### src/rtl/food_spawner_if.sv
// Handshake bundle between the food spawner, its LFSR source, the occupancy map and the game FSM.
// The master modport is the spawner; the slave modport is the environment around it.
interface food_spawner_if;
  logic       spawn_req;
  logic [3:0] rng4;
  logic [4:0] rng5;
  logic       rng_update;
  logic       query_valid;
  logic [4:0] query_x;
  logic [3:0] query_y;
  logic       query_occupied;
  logic       busy;
  logic       done;
  logic       fail;
  logic [4:0] food_x;
  logic [3:0] food_y;
  logic       food_valid;

  modport master (
    input  spawn_req, rng4, rng5, query_occupied,
    output rng_update, query_valid, query_x, query_y,
    output busy, done, fail, food_x, food_y, food_valid
  );

  modport slave (
    output spawn_req, rng4, rng5, query_occupied,
    input  rng_update, query_valid, query_x, query_y,
    input  busy, done, fail, food_x, food_y, food_valid
  );
endinterface

### src/rtl/food_spawner.sv
// Places food on a free playfield cell: a bounded number of random candidates,
// then a deterministic raster scan so a free cell is always found if one exists.
module food_spawner #(
  parameter int GRID_W    = 20,
  parameter int GRID_H    = 15,
  parameter int MAX_TRIES = 8
) (
  input  logic          clk,
  input  logic          rst_n,
  food_spawner_if.master bus
);

  localparam logic [3:0] S_IDLE   = 4'd0;
  localparam logic [3:0] S_ROLL   = 4'd1;
  localparam logic [3:0] S_SAMPLE = 4'd2;
  localparam logic [3:0] S_QUERY  = 4'd3;
  localparam logic [3:0] S_WAIT   = 4'd4;
  localparam logic [3:0] S_SCAN_Q = 4'd5;
  localparam logic [3:0] S_SCAN_W = 4'd6;
  localparam logic [3:0] S_DONE   = 4'd7;
  localparam logic [3:0] S_FAIL   = 4'd8;

  // One extra bit so GRID_W=32 / GRID_H=16 still compare correctly against the raw RNG values.
  localparam logic [5:0] GW     = 6'(GRID_W);
  localparam logic [4:0] GH     = 5'(GRID_H);
  localparam logic [4:0] LAST_X = 5'(GRID_W - 1);
  localparam logic [3:0] LAST_Y = 4'(GRID_H - 1);
  localparam logic [3:0] TRIES  = 4'(MAX_TRIES);

  logic [3:0] state_q, state_d;
  logic [3:0] try_q, try_d;
  logic [4:0] cand_x_q, cand_x_d;
  logic [3:0] cand_y_q, cand_y_d;
  logic [4:0] query_x_q, query_x_d;
  logic [3:0] query_y_q, query_y_d;
  logic [4:0] food_x_q, food_x_d;
  logic [3:0] food_y_q, food_y_d;
  logic       food_valid_q, food_valid_d;
  logic [3:0] try_inc;
  logic       cand_oob;

  always_comb begin
    state_d      = state_q;
    try_d        = try_q;
    cand_x_d     = cand_x_q;
    cand_y_d     = cand_y_q;
    query_x_d    = query_x_q;
    query_y_d    = query_y_q;
    food_x_d     = food_x_q;
    food_y_d     = food_y_q;
    food_valid_d = food_valid_q;
    try_inc      = try_q + 4'd1;
    cand_oob     = ({1'b0, bus.rng5} >= GW) || ({1'b0, bus.rng4} >= GH);

    case (state_q)
      S_IDLE: begin
        if (bus.spawn_req) begin
          state_d      = S_ROLL;
          food_valid_d = 1'b0;
          try_d        = 4'd0;
        end
      end
      S_ROLL: state_d = S_SAMPLE;
      S_SAMPLE: begin
        cand_x_d = bus.rng5;
        cand_y_d = bus.rng4;
        try_d    = try_inc;
        if (!cand_oob) begin
          state_d   = S_QUERY;
          query_x_d = bus.rng5;
          query_y_d = bus.rng4;
        end else if (try_inc >= TRIES) begin
          state_d   = S_SCAN_Q;
          cand_x_d  = 5'd0;
          cand_y_d  = 4'd0;
          query_x_d = 5'd0;
          query_y_d = 4'd0;
        end else begin
          state_d = S_ROLL;
        end
      end
      S_QUERY: state_d = S_WAIT;
      S_WAIT: begin
        if (!bus.query_occupied) begin
          state_d      = S_DONE;
          food_x_d     = cand_x_q;
          food_y_d     = cand_y_q;
          food_valid_d = 1'b1;
        end else if (try_q >= TRIES) begin
          state_d   = S_SCAN_Q;
          cand_x_d  = 5'd0;
          cand_y_d  = 4'd0;
          query_x_d = 5'd0;
          query_y_d = 4'd0;
        end else begin
          state_d = S_ROLL;
        end
      end
      S_SCAN_Q: state_d = S_SCAN_W;
      S_SCAN_W: begin
        if (!bus.query_occupied) begin
          state_d      = S_DONE;
          food_x_d     = cand_x_q;
          food_y_d     = cand_y_q;
          food_valid_d = 1'b1;
        end else if (cand_x_q == LAST_X && cand_y_q == LAST_Y) begin
          state_d = S_FAIL;
        end else begin
          if (cand_x_q == LAST_X) begin
            cand_x_d = 5'd0;
            cand_y_d = cand_y_q + 4'd1;
          end else begin
            cand_x_d = cand_x_q + 5'd1;
          end
          query_x_d = cand_x_d;
          query_y_d = cand_y_d;
          state_d   = S_SCAN_Q;
        end
      end
      S_DONE:  state_d = S_IDLE;
      S_FAIL:  state_d = S_IDLE;
      default: state_d = S_IDLE;
    endcase
  end

  always_ff @(posedge clk or negedge rst_n) begin
    if (!rst_n) begin
      state_q      <= S_IDLE;
      try_q        <= 4'd0;
      cand_x_q     <= 5'd0;
      cand_y_q     <= 4'd0;
      query_x_q    <= 5'd0;
      query_y_q    <= 4'd0;
      food_x_q     <= 5'd0;
      food_y_q     <= 4'd0;
      food_valid_q <= 1'b0;
    end else begin
      state_q      <= state_d;
      try_q        <= try_d;
      cand_x_q     <= cand_x_d;
      cand_y_q     <= cand_y_d;
      query_x_q    <= query_x_d;
      query_y_q    <= query_y_d;
      food_x_q     <= food_x_d;
      food_y_q     <= food_y_d;
      food_valid_q <= food_valid_d;
    end
  end

  // Strobes decode straight from the state register, so reset clears them with it.
  assign bus.busy        = (state_q != S_IDLE);
  assign bus.rng_update  = (state_q == S_ROLL);
  assign bus.query_valid = (state_q == S_QUERY) || (state_q == S_SCAN_Q);
  assign bus.done        = (state_q == S_DONE);
  assign bus.fail        = (state_q == S_FAIL);
  assign bus.query_x     = query_x_q;
  assign bus.query_y     = query_y_q;
  assign bus.food_x      = food_x_q;
  assign bus.food_y      = food_y_q;
  assign bus.food_valid  = food_valid_q;

endmodule

### src/flat_wrapper.sv
// flat-port wrapper written by rule: the top's interface ports become plain ports
module food_spawner_flat 
#(
  parameter int GRID_W    = 20,
  parameter int GRID_H    = 15,
  parameter int MAX_TRIES = 8
)
  (clk, rst_n, bus_spawn_req, bus_rng4, bus_rng5, bus_query_occupied, bus_rng_update, bus_query_valid, bus_query_x, bus_query_y, bus_busy, bus_done, bus_fail, bus_food_x, bus_food_y, bus_food_valid);
  food_spawner_if bus_i ();
  input  logic clk;
  input  logic rst_n;
  input wire logic [$bits(bus_i.spawn_req)-1:0] bus_spawn_req;
  input wire logic [$bits(bus_i.rng4)-1:0] bus_rng4;
  input wire logic [$bits(bus_i.rng5)-1:0] bus_rng5;
  input wire logic [$bits(bus_i.query_occupied)-1:0] bus_query_occupied;
  output wire logic [$bits(bus_i.rng_update)-1:0] bus_rng_update;
  output wire logic [$bits(bus_i.query_valid)-1:0] bus_query_valid;
  output wire logic [$bits(bus_i.query_x)-1:0] bus_query_x;
  output wire logic [$bits(bus_i.query_y)-1:0] bus_query_y;
  output wire logic [$bits(bus_i.busy)-1:0] bus_busy;
  output wire logic [$bits(bus_i.done)-1:0] bus_done;
  output wire logic [$bits(bus_i.fail)-1:0] bus_fail;
  output wire logic [$bits(bus_i.food_x)-1:0] bus_food_x;
  output wire logic [$bits(bus_i.food_y)-1:0] bus_food_y;
  output wire logic [$bits(bus_i.food_valid)-1:0] bus_food_valid;
  assign bus_i.spawn_req = bus_spawn_req;
  assign bus_i.rng4 = bus_rng4;
  assign bus_i.rng5 = bus_rng5;
  assign bus_i.query_occupied = bus_query_occupied;
  assign bus_rng_update = bus_i.rng_update;
  assign bus_query_valid = bus_i.query_valid;
  assign bus_query_x = bus_i.query_x;
  assign bus_query_y = bus_i.query_y;
  assign bus_busy = bus_i.busy;
  assign bus_done = bus_i.done;
  assign bus_fail = bus_i.fail;
  assign bus_food_x = bus_i.food_x;
  assign bus_food_y = bus_i.food_y;
  assign bus_food_valid = bus_i.food_valid;
  food_spawner #(.GRID_W(GRID_W), .GRID_H(GRID_H), .MAX_TRIES(MAX_TRIES)) u_core (.clk(clk), .rst_n(rst_n), .bus(bus_i));
endmodule
### config.mk
export PLATFORM = ihp-sg13g2
export DESIGN_NAME = food_spawner_flat
export DESIGN_NICKNAME = d
export VERILOG_FILES = /design/src/rtl/food_spawner_if.sv /design/src/rtl/food_spawner.sv /design/src/flat_wrapper.sv
export SDC_FILE = /design/constraint.sdc
export NUM_CORES = 1
export LEC_CHECK = 0
export ABC_AREA = 1
export ABC_CLOCK_PERIOD_IN_PS = 1000
export BUFFER_PORTS_ARGS = -buffer_cell sg13g2_buf_2
export CAP_MARGIN = 25
export CORE_UTILIZATION = 30
export CTS_BUF_LIST = sg13g2_buf_16
export DETAILED_ROUTE_END_ITERATION = 16
export SKIP_LAST_GASP = 1
export SYNTH_ARGS = -nofsm -noshare
export SYNTH_HDL_FRONTEND = slang
export SYNTH_SLANG_ARGS = --single-unit
### constraint.sdc
create_clock -name clk -period 1 [get_ports clk]
set_input_delay 0.1 -clock clk [delete_from_list [all_inputs] [get_ports clk]]
set_output_delay 0.1 -clock clk [all_outputs]
set_load 0.05 [all_outputs]
==> summary.md, run 1 <==
| Metric | Value |
|---|---|
| Status | complete, but fails checks |
| Failing checks | setup timing |
| Htree depth | 3 |
| Worst Skew | 0.00308 ns |
| Routed WL | 8.22 mm |
| Yosys top cell area share | 0.505 |
| Setup TNS | -2.45 ns |
| HPWL after detailed placement | 6.45 mm |
| Vias | 2014 |
| DIE HEIGHT | 143 um |
| Crit start category | flip-flop |
| Crit-path cells | inv_2 > nor3_2 > inv_4 > nor2_2 > buf_8 > nand4_1 > o21ai_1 > nand2_2 > o21ai_1 |
| Cts hold-fix bufs | 0 |
| Well-Tap Cells | 0 |
| Critical Path Sink Type | flip-flop |
| DR vias/cell | 5.40 |
| Largest net degree at the start of global routing | 9 |
| Syn Inst Count | 247 |
| PortBufs | 36 |
| Die W | 143 um |
| Number of synthesized register bits | 36 |
| Max-capacitance violation count | 0 |
| Post-synth top cells | nand2_1, dfrbpq_1, nor2_1 |
| CTS max path bufs | 2 |
| Netlist Area Pre-Place | 0.00349 mm^2 |
| WP data required | 1.03 ns |
| Fin crit share | 1.12 |
| Critical Path Most Common Cell | o21ai_1 |
| TritonCTS Buffers | 9 |
| # DRC | 0 |
| Final worst setup slack | -0.117 ns |
| Routed Antenna Nets | 0 |
| Gr ovfl total | 0 |
| Synthesis Warnings | 1 |
| Max Slew Vio Count | 0 |
| Num rows | 28 |
| RSZ-0062 raised after global routing | true |
| Die Area | 0.0204 mm^2 |
| Leak pwr | 426 nW |
| Worst r2r src | u_core.state_q[2]$_DFFE_PN0P_ |
| Setup crit start | u_core.state_q[2]$_DFFE_PN0P_ |
| Clock sinks | 36 |
| Seq/Total Area, Yosys | 0.505 |
| Top post-synthesis cells by area | dfrbpq_1, nand2_1, a21oi_1 |
| Critical path data arrival time | 1.15 ns |
| Worst vdd rail ir drop | 13.2 mV |
| Synth area leader | dfrbpq_1 |
| Critical Path Stages | 9 |
| Max Freq | 0.895 GHz |
| Global-route wire length before repair | 12.8 mm |
| DR pass1 iterations | 4 |
| Max-fanout violation count | 0 |
| Initial antenna violation count | 0 |
| Synthesized Nets | 260 |
| Fin cells | 373 |
| IO Pins | 37 |
| Crit path largest cell delay | 0.19 ns |
| Least-Margin Pin Slew | 0.237 ns |
| Crit path max-delay cell type | dfrbpq_2 |
| Main flop type after synthesis | dfrbpq_1 |
| CTS tree | done |
| Post-route cell area | 0.00517 mm^2 |
| DR WL/cell | 22.0 um |
| Initial cell density of the core | 0.307 |
| HP Class | input pin to async pin |
| GPL Wtd Cong | 0.501 |
| P per Cell Area | 1630 mW/mm^2 |
| Most common cell in the synthesized netlist | nand2_1 |
| Placed Instance Area | 0.00437 mm^2 |
| CTS Root Cell | buf_16 |
| Synth cell types | 25 |
| CP Max Fanout | 8 |
| Drt initial violations | 86 |
| Critical path's top delay family | simple AND/OR/NAND/NOR gates |
| Rel. slew slack | 0.905 |
| CP bufs+invs | 3 |
| Setup violations, final | 30 |
| Register-to-Register Path Depth | 9 |
| Placed cell count | 345 |
| Pre-CTS setup slack | -0.118 ns |
| Final Hold Viols | 0 |
| Worst-Skew Late Latency | 0.16 ns |
| Synthesized area per cell | 14.1 um^2 |
| Fin nets | 381 |
| Diodes inserted | 0 |
| Area Overhead vs Synth | 47.9% |
| Crit path kind | flip-flop to flip-flop |
| Fin crit period | 1.12 ns |
| Vias in the first global route | 2082 |
| Gr usage total | 0.0581 |
| Core ar. | 0.0114 mm^2 |
| Share of layout cells above drive strength 1 | 0.308 |
| Worst-path clk slew | 0.02 ns |
[logic make-up after synthesis]
| kind of cell | synth area share |
|---|---|
| AO/OA/AOI/OAI | 0.146 |
| buffers and inverters | 0.0706 |
| XOR/XNOR | 0.00415 |
| AND/OR/NAND/NOR | 0.274 |
| flip-flops | 0.505 |
[worst register-to-register path, stage by stage (launching register included)]
cell	delay (ns)
dfrbpq_2	0.19
inv_2	0.04
nor3_2	0.16
inv_4	0.06
nor2_2	0.11
buf_8	0.12
nand4_1	0.12
o21ai_1	0.09
nand2_2	0.06
o21ai_1	0.04
[final timing paths]
kind / to / slack (ns)
min: u_core.bus.query_x[0]$_DFFE_PN0P_ / 0.19
min in group clk: u_core.state_q[3]$_DFFE_PN0P_ / 0.20
max reg2reg: u_core.bus.query_x[2]$_DFFE_PN0P_ / -0.12
max: u_core.bus.query_x[2]$_DFFE_PN0P_ / -0.12
max in group asynchronous: u_core.bus.food_y[1]$_DFFE_PN0P_ / 0.50
min reg2reg: u_core.bus.query_x[2]$_DFFE_PN0P_ / 0.30
[cell type report]
type / instances / area [um^2]
Fill cell: 694 / 6210
Sequential cell: 36 / 1770
Multi-Input combinational cell: 174 / 1620
Timing Repair Buffer: 115 / 1140
Clock buffer: 9 / 408
Inverter: 32 / 194
Clock inverter: 7 / 38.1
[cells in the final DEF (no fill, tap or decap), types with 2 or more instances in the layout]
master,synthesis,routed
a21oi_1,30,28
a21oi_2,1,3
a22oi_1,4,4
and2_1,4,4
buf_1,2,56
buf_16,0,11
buf_2,1,47
buf_4,1,2
buf_8,1,8
dfrbpq_1,36,33
dfrbpq_2,0,3
inv_1,28,32
inv_2,3,5
inv_4,1,2
nand2_1,44,30
nand2_2,2,16
nand3_1,13,13
nand4_1,4,4
nor2_1,35,27
nor2_2,2,10
nor2b_1,5,4
nor3_2,2,6
o21ai_1,20,20
[metal layers]
metal | share of wire | GRT usage | wire length, um
Metal5 | 0 | 0 | 0
Metal4 | 0.011 | 0 | 89
Metal3 | 0.45 | 0.0965 | 3690
Metal2 | 0.54 | 0.140 | 4440
[report_power, final]
group          switching, mW  internal [mW]  total (mW)
registers              0.226           2.88        3.10
clock network          0.516           1.33        1.84
logic                   2.15           1.36        3.51
total                   2.89           5.56        8.45
[timing repair]
item,4_1_cts,5_1_grt
cloned,0,0
setup endpoints to repair,34,39
hold endpoints to repair,0,0
pin swaps,13,6
resized for setup,26,26
setup buffers,10,7
[metrics by stage]
stage | utilization | hold slack (ns) | power, mW
floorplan | - | 0.197 | 5.05
global placement | 0.384 | 0.287 | 6.15
detailed placement | 0.384 | 0.292 | 6.22
CTS | 0.438 | 0.141 | 8.29
global route | 0.454 | 0.184 | 8.94
finish | 0.454 | 0.190 | 8.45
[flip-flops by register name (all words and copies together), names as in the netlist]
register and flops:
u_core.bus.query_y 4, u_core.try_q 4, u_core.cand_y_q 4, u_core.state_q 4, u_core.bus.query_x 5, u_core.bus.food_valid 1
u_core.bus.food_x 5, u_core.bus.food_y 4, u_core.cand_x_q 5
(Power assumes the default switching activity.)
==> inputs of run 2 (changes only) <==
ABC_CLOCK_PERIOD_IN_PS = 1200   (was 1000)
clock period = 1.2 ns   (was 1 ns; I/O delays follow)
==> summary.md, run 2 (same netlist as run 1, synthesis figures left out) <==
| Metric | Value |
|---|---|
| Clock Power Share | 0.231 |
| HP Class | input pin to flip-flop |
| Rel. slew slack | 0.916 |
| Setup TNS | 0 ns |
| Routed Antenna Nets | 0 |
| Core ar. | 0.0114 mm^2 |
| Metal4 WL | 338 um |
| DIE HEIGHT | 143 um |
| Area of the multi-input gates | 0.00153 mm^2 |
| Routed WL | 7.71 mm |
| R2r setup slk | 0.02 ns |
| Well-Tap Cells | 0 |
| Vias | 1912 |
| # DRC | 0 |
| CTS max path bufs | 2 |
| DR pass1 iterations | 4 |
| Crit path max-delay cell type | dfrbpq_2 |
| Worst vdd rail ir drop | 20.8 mV |
| Fin crit period | 1.18 ns |
| P_sw | 2.24 mW |
| Placed cell count | 315 |
| Max Freq | 0.846 GHz |
| Seq pwr share | 0.398 |
| CP Max Fanout | 5 |
| CTS tree | done |
| Share of layout cells above drive strength 1 | 0.221 |
| Hold-critical path depth | 3 |
| Crit path kind | flip-flop to flip-flop |
| Fin crit share | 0.985 |
| HPWL after detailed placement | 5.87 mm |
| Critical path's top delay family | simple AND/OR/NAND/NOR gates |
| P per Cell Area | 1410 mW/mm^2 |
| Gr ovfl total | 0 |
| Num rows | 28 |
| RSZ-0062 raised after global routing | true |
| Critical Path Stages | 9 |
| Final Hold Viols | 0 |
| Cts hold-fix bufs | 0 |
| Crit-path cells | inv_4 > nor3_2 > inv_4 > nor2_2 > buf_2 > nand4_1 > o21ai_1 > nand2_1 > o21ai_1 |
| FF-to-FF End | u_core.bus.query_x[2]$_DFFE_PN0P_ |
| Metal2 WL | 3.71 mm |
| Leak pwr | 444 nW |
| Global-route wire length before repair | 11.7 mm |
| PortBufs | 36 |
| Drt initial violations | 107 |
| Int Power | 4.31 mW |
| DR WL/cell | 22.7 um |
| Largest net degree at the start of global routing | 9 |
| Fillcell total | 743 |
| Setup violations, final | 0 |
| Initial cell density of the core | 0.307 |
| CP bufs+invs | 3 |
| Crit start category | flip-flop |
| GPL Wtd Cong | 0.487 |
| Status | completed |
| Worst r2r src | u_core.state_q[2]$_DFFE_PN0P_ |
| Max-capacitance violation count | 0 |
| Least-Margin Pin Slew | 0.210 ns |
| Critical Path Sink Type | flip-flop |
| Critical path data arrival time | 1.21 ns |
| Max-fanout violation count | 0 |
| DR vias/cell | 5.62 |
| WP data required | 1.23 ns |
| Fin nets | 351 |
| Register-to-Register Path Depth | 9 |
| Diodes inserted | 0 |
| Crit path largest cell delay | 0.21 ns |
| Register area | 0.00177 mm^2 |
| Routed wl Metal3 | 3.66 mm |
| Htree depth | 3 |
| Gr usage total | 0.0535 |
| Worst-Skew Late Latency | 0.16 ns |
| Worst Skew | 0.00152 ns |
| Worst-path clk slew | 0.02 ns |
| Logic gate share of total power | 0.371 |
| Switch share | 0.342 |
| Area Overhead vs Synth | 33.0% |
| Most frequent cells in the layout | nand2_1, buf_1, buf_2 |
| CTS Root Cell | buf_16 |
| Clock sinks | 36 |
| Setup crit start | u_core.state_q[2]$_DFFE_PN0P_ |
| Vias in the first global route | 1930 |
| Die Area | 0.0204 mm^2 |
| Fin cells | 340 |
| Initial antenna violation count | 0 |
| TritonCTS Buffers | 9 |
| Die W | 143 um |
| IO Pins | 37 |
| Max Slew Vio Count | 0 |
| Crit path to | u_core.bus.query_x[2]$_DFFE_PN0P_ |
-- run 2: cell types whose count changed in the layout (fill, tap and decap cells not counted), sizes merged --
cell	delta
inv	-3
buf	-30
-- run 2: layout make-up --
class                      instances  area share
inverter                          32      0.0414
multi-input combinational        174       0.328
clock buffer                       9      0.0878
sequential                        36       0.380
timing repair buffer              85       0.158
clock inverter                     4     0.00468
-- run 2: how the worst min path moves through the flow --
stage	endpoint	start	slack, ns
3_5_place_dp	u_core.try_q[2]$_DFFE_PN0P_	u_core.try_q[2]$_DFFE_PN0P_	0.28
5_1_grt	u_core.state_q[3]$_DFFE_PN0P_	bus_query_occupied	0.17
2_1_floorplan	u_core.bus.food_valid$_DFFE_PN0P_	rst_n	0.22
3_3_place_gp	u_core.try_q[2]$_DFFE_PN0P_	u_core.try_q[2]$_DFFE_PN0P_	0.28
6_report	u_core.state_q[3]$_DFFE_PN0P_	bus_query_occupied	0.16
4_1_cts	u_core.state_q[3]$_DFFE_PN0P_	bus_query_occupied	0.14
-- run 2: worst register-to-register path, stage by stage (launching register included) --
cell and delay (ns):
dfrbpq_2 0.21, inv_4 0.03, nor3_2 0.16, inv_4 0.06
nor2_2 0.13, buf_2 0.12, nand4_1 0.12, o21ai_1 0.09
nand2_1 0.08, o21ai_1 0.04
-- run 2: per-layer routing --
metal,share of wire,global-route usage
Metal3,0.47,0.0946
Metal4,0.044,0
Metal5,0,0
Metal2,0.48,0.122
-- run 2: power by group through the flow --
| stage | Sequential (mW) | Clock, mW | Combinational (mW) |
|---|---|---|---|
| floorplan | 3.04 | 0 | 1.11 |
| global placement | 2.60 | 0 | 2.26 |
| detailed placement | 2.61 | 0 | 2.28 |
| CTS | 2.60 | 1.53 | 2.31 |
| global route | 2.66 | 1.58 | 2.68 |
| finish | 2.61 | 1.51 | 2.43 |
-- run 2: per-stage QoR --
step	util	worst slack [ns]	area, um^2	total power, mW	hold slack (ns)
2_1_floorplan	-	0.0573	3490	4.15	0.217
3_3_place_gp	0.355	0.0502	4040	4.86	0.281
3_5_place_dp	0.355	0.00783	4040	4.88	0.279
4_1_cts	0.396	0.0101	4510	6.44	0.140
5_1_grt	0.408	-0.0785	4650	6.92	0.166
6_report	0.408	0.0180	4650	6.55	0.159
-- run 2: repair_timing --
| item | in CTS | in global routing |
|---|---|---|
| endpoints found under the setup margin | 2 | 24 |
| pin swaps | 2 | 12 |
| resized for setup | 3 | 17 |
| setup buffers | 2 | 12 |
| endpoints found under the hold margin | 0 | 0 |
==> inputs of run 3 (changes only) <==
CTS_BUF_LIST = unset   (was sg13g2_buf_16)
==> summary.md, run 3 (same netlist as run 1, synthesis figures left out) <==
| Metric | Value |
|---|---|
| Metal2 GRT Util | 0.117 |
| CP bufs+invs | 3 |
| Die W | 143 um |
| Worst vdd rail ir drop | 18.8 mV |
| Well-Tap Cells | 0 |
| Routed wl Metal3 | 3.67 mm |
| Share of layout cells above drive strength 1 | 0.225 |
| DIE HEIGHT | 143 um |
| Num rows | 28 |
| Commonest non-fill, non-tap cell in the layout | buf_1 |
| PortBufs | 36 |
| GPL Wtd Cong | 0.487 |
| Gr usage total | 0.0520 |
| WP data required | 1.30 ns |
| FF-to-FF End | u_core.bus.query_x[2]$_DFFE_PN0P_ |
| Critical path's top delay family | simple AND/OR/NAND/NOR gates |
| Drt initial violations | 120 |
| Register-to-Register Path Depth | 9 |
| Critical Path Sink Type | flip-flop |
| HPWL after detailed placement | 5.87 mm |
| Routed WL | 7.54 mm |
| Hold-critical path depth | 3 |
| Crit start category | flip-flop |
| Least-Margin Pin Slew | 0.211 ns |
| DR pass1 iterations | 4 |
| Fin crit share | 0.969 |
| HP Class | input pin to flip-flop |
| Largest net degree at the start of global routing | 9 |
| P per Cell Area | 1280 mW/mm^2 |
| Cts hold-fix bufs | 0 |
| Hold Path End | u_core.state_q[3]$_DFFE_PN0P_ |
| Pre-CTS setup slack | 0.00783 ns |
| DR WL/cell | 22.1 um |
| Vias in the first global route | 1929 |
| Vias | 1915 |
| Metal2 WL | 3.68 mm |
| Worst-path clk slew | 0.04 ns |
| Max-fanout violation count | 0 |
| Power Total | 5.59 mW |
| Leak pwr | 452 nW |
| Most frequent cells in the layout | buf_1, nand2_1, buf_2 |
| Final core occ | 0.385 |
| Max Slew Vio Count | 0 |
| Fin nets | 353 |
| GR Util Metal3 | 0.0930 |
| Setup violations, final | 0 |
| Crit path largest cell delay | 0.22 ns |
| Hold_ws | 0.0993 ns |
| Status | completed |
| Global-route wire length before repair | 11.6 mm |
| Max-capacitance violation count | 0 |
| Area Overhead vs Synth | 25.4% |
| Metal4 usage | 0 |
| Crit path max-delay cell type | dfrbpq_2 |
| Crit-path cells | inv_4 > nor3_2 > inv_4 > nor2_2 > buf_2 > nand4_1 > o21ai_1 > nand2_1 > o21ai_1 |
| Crit path kind | flip-flop to flip-flop |
| CTS tree | done |
| Routed Antenna Nets | 0 |
| RSZ-0062 raised after global routing | true |
| DR vias/cell | 5.60 |
| Fillcell total | 757 |
| Initial cell density of the core | 0.307 |
| CTS Root Cell | buf_4 |
| Rel. slew slack | 0.916 |
| R2r setup slk | 0.04 ns |
| Final Hold Viols | 0 |
| # DRC | 0 |
| Clock sinks | 36 |
| Worst r2r src | u_core.state_q[2]$_DFFE_PN0P_ |
| Htree depth | 3 |
| Critical path data arrival time | 1.26 ns |
| Metal4 WL | 151 um |
| Gr ovfl total | 0 |
| TritonCTS Buffers | 9 |
| Fin crit period | 1.16 ns |
| GR peak layer | Metal2 |
| Die Area | 0.0204 mm^2 |
| Max Freq | 0.860 GHz |
| IO Pins | 37 |
| Worst Skew | 0.00479 ns |
| Initial antenna violation count | 0 |
| CTS max path bufs | 2 |
| Hold_sp | bus_query_occupied |
| Worst-Skew Late Latency | 0.23 ns |
| CP Max Fanout | 5 |
| Setup TNS | 0 ns |
| Diodes inserted | 0 |
| Core ar. | 0.0114 mm^2 |
| Final worst setup slack | 0.0372 ns |
==> run 3: changes by cell type in the layout (fill, tap and decap cells not counted), sizes merged <==
cell  previous run  this run
buf             94        96
==> run 3: worst register-to-register path: stages, from the launching register on <==
cell and delay (ns):
dfrbpq_2 0.22, inv_4 0.03, nor3_2 0.15, inv_4 0.06
nor2_2 0.12, buf_2 0.11, nand4_1 0.12, o21ai_1 0.09
nand2_1 0.08, o21ai_1 0.04
==> run 3: final cells by class <==
| type | instances | area [um^2] | share of cell area |
|---|---|---|---|
| clock inverter | 4 | 21.8 | 0.00497 |
| timing repair buffer | 87 | 737 | 0.168 |
| inverter | 32 | 194 | 0.0443 |
| sequential | 36 | 1770 | 0.403 |
| clock buffer | 9 | 131 | 0.0298 |
| multi-input combinational | 174 | 1530 | 0.349 |
==> run 3: what timing repair did <==
item / 4_1_cts / 5_1_grt
endpoints found under the hold margin: 0 / 0
pin swaps: 2 / 12
gates resized for setup: 2 / 18
setup endpoints to repair: 3 / 28
setup buffers: 5 / 11
==> run 3: worst max path at each step <==
stage                                                   end  cells past startpoint  slack [ns]                           from
after floorplan           u_core.bus.query_x[1]$_DFFE_PN0P_                      9        0.06  u_core.state_q[2]$_DFFE_PN0P_
after global placement    u_core.bus.query_y[0]$_DFFE_PN0P_                      9        0.05  u_core.state_q[2]$_DFFE_PN0P_
after detailed placement  u_core.bus.query_y[0]$_DFFE_PN0P_                      9       0.008  u_core.state_q[2]$_DFFE_PN0P_
after CTS                    u_core.cand_x_q[3]$_DFFE_PN0P_                      9      -0.006  u_core.state_q[2]$_DFFE_PN0P_
after global routing      u_core.bus.query_x[2]$_DFFE_PN0P_                      9       -0.06  u_core.state_q[2]$_DFFE_PN0P_
final                     u_core.bus.query_x[2]$_DFFE_PN0P_                      9        0.04  u_core.state_q[2]$_DFFE_PN0P_
==> run 3: through the flow <==
| stage | area [um^2] | instances |
|---|---|---|
| after CTS | 4250 | 333 |
| after global placement | 4040 | 315 |
| after floorplan | 3490 | 247 |
| after global routing | 4380 | 342 |
| after detailed placement | 4040 | 315 |
| final | 4380 | 342 |
==> run 3: routing by layer <==
| layer | up-vias | part of all wire |
|---|---|---|
| Metal5 | - | 0.0050 |
| Metal4 | 6 | 0.020 |
| Metal3 | 38 | 0.49 |
| Metal2 | 848 | 0.49 |
| Metal1 | 1023 | - |
==> run 3: where the power goes <==
| group | switching [mW] | internal [mW] | total (mW) |
|---|---|---|---|
| Clock | 0.283 | 0.284 | 0.568 |
| Combinational | 1.61 | 0.817 | 2.42 |
| Sequential | 0.211 | 2.39 | 2.60 |
| Total | 2.10 | 3.49 | 5.59 |
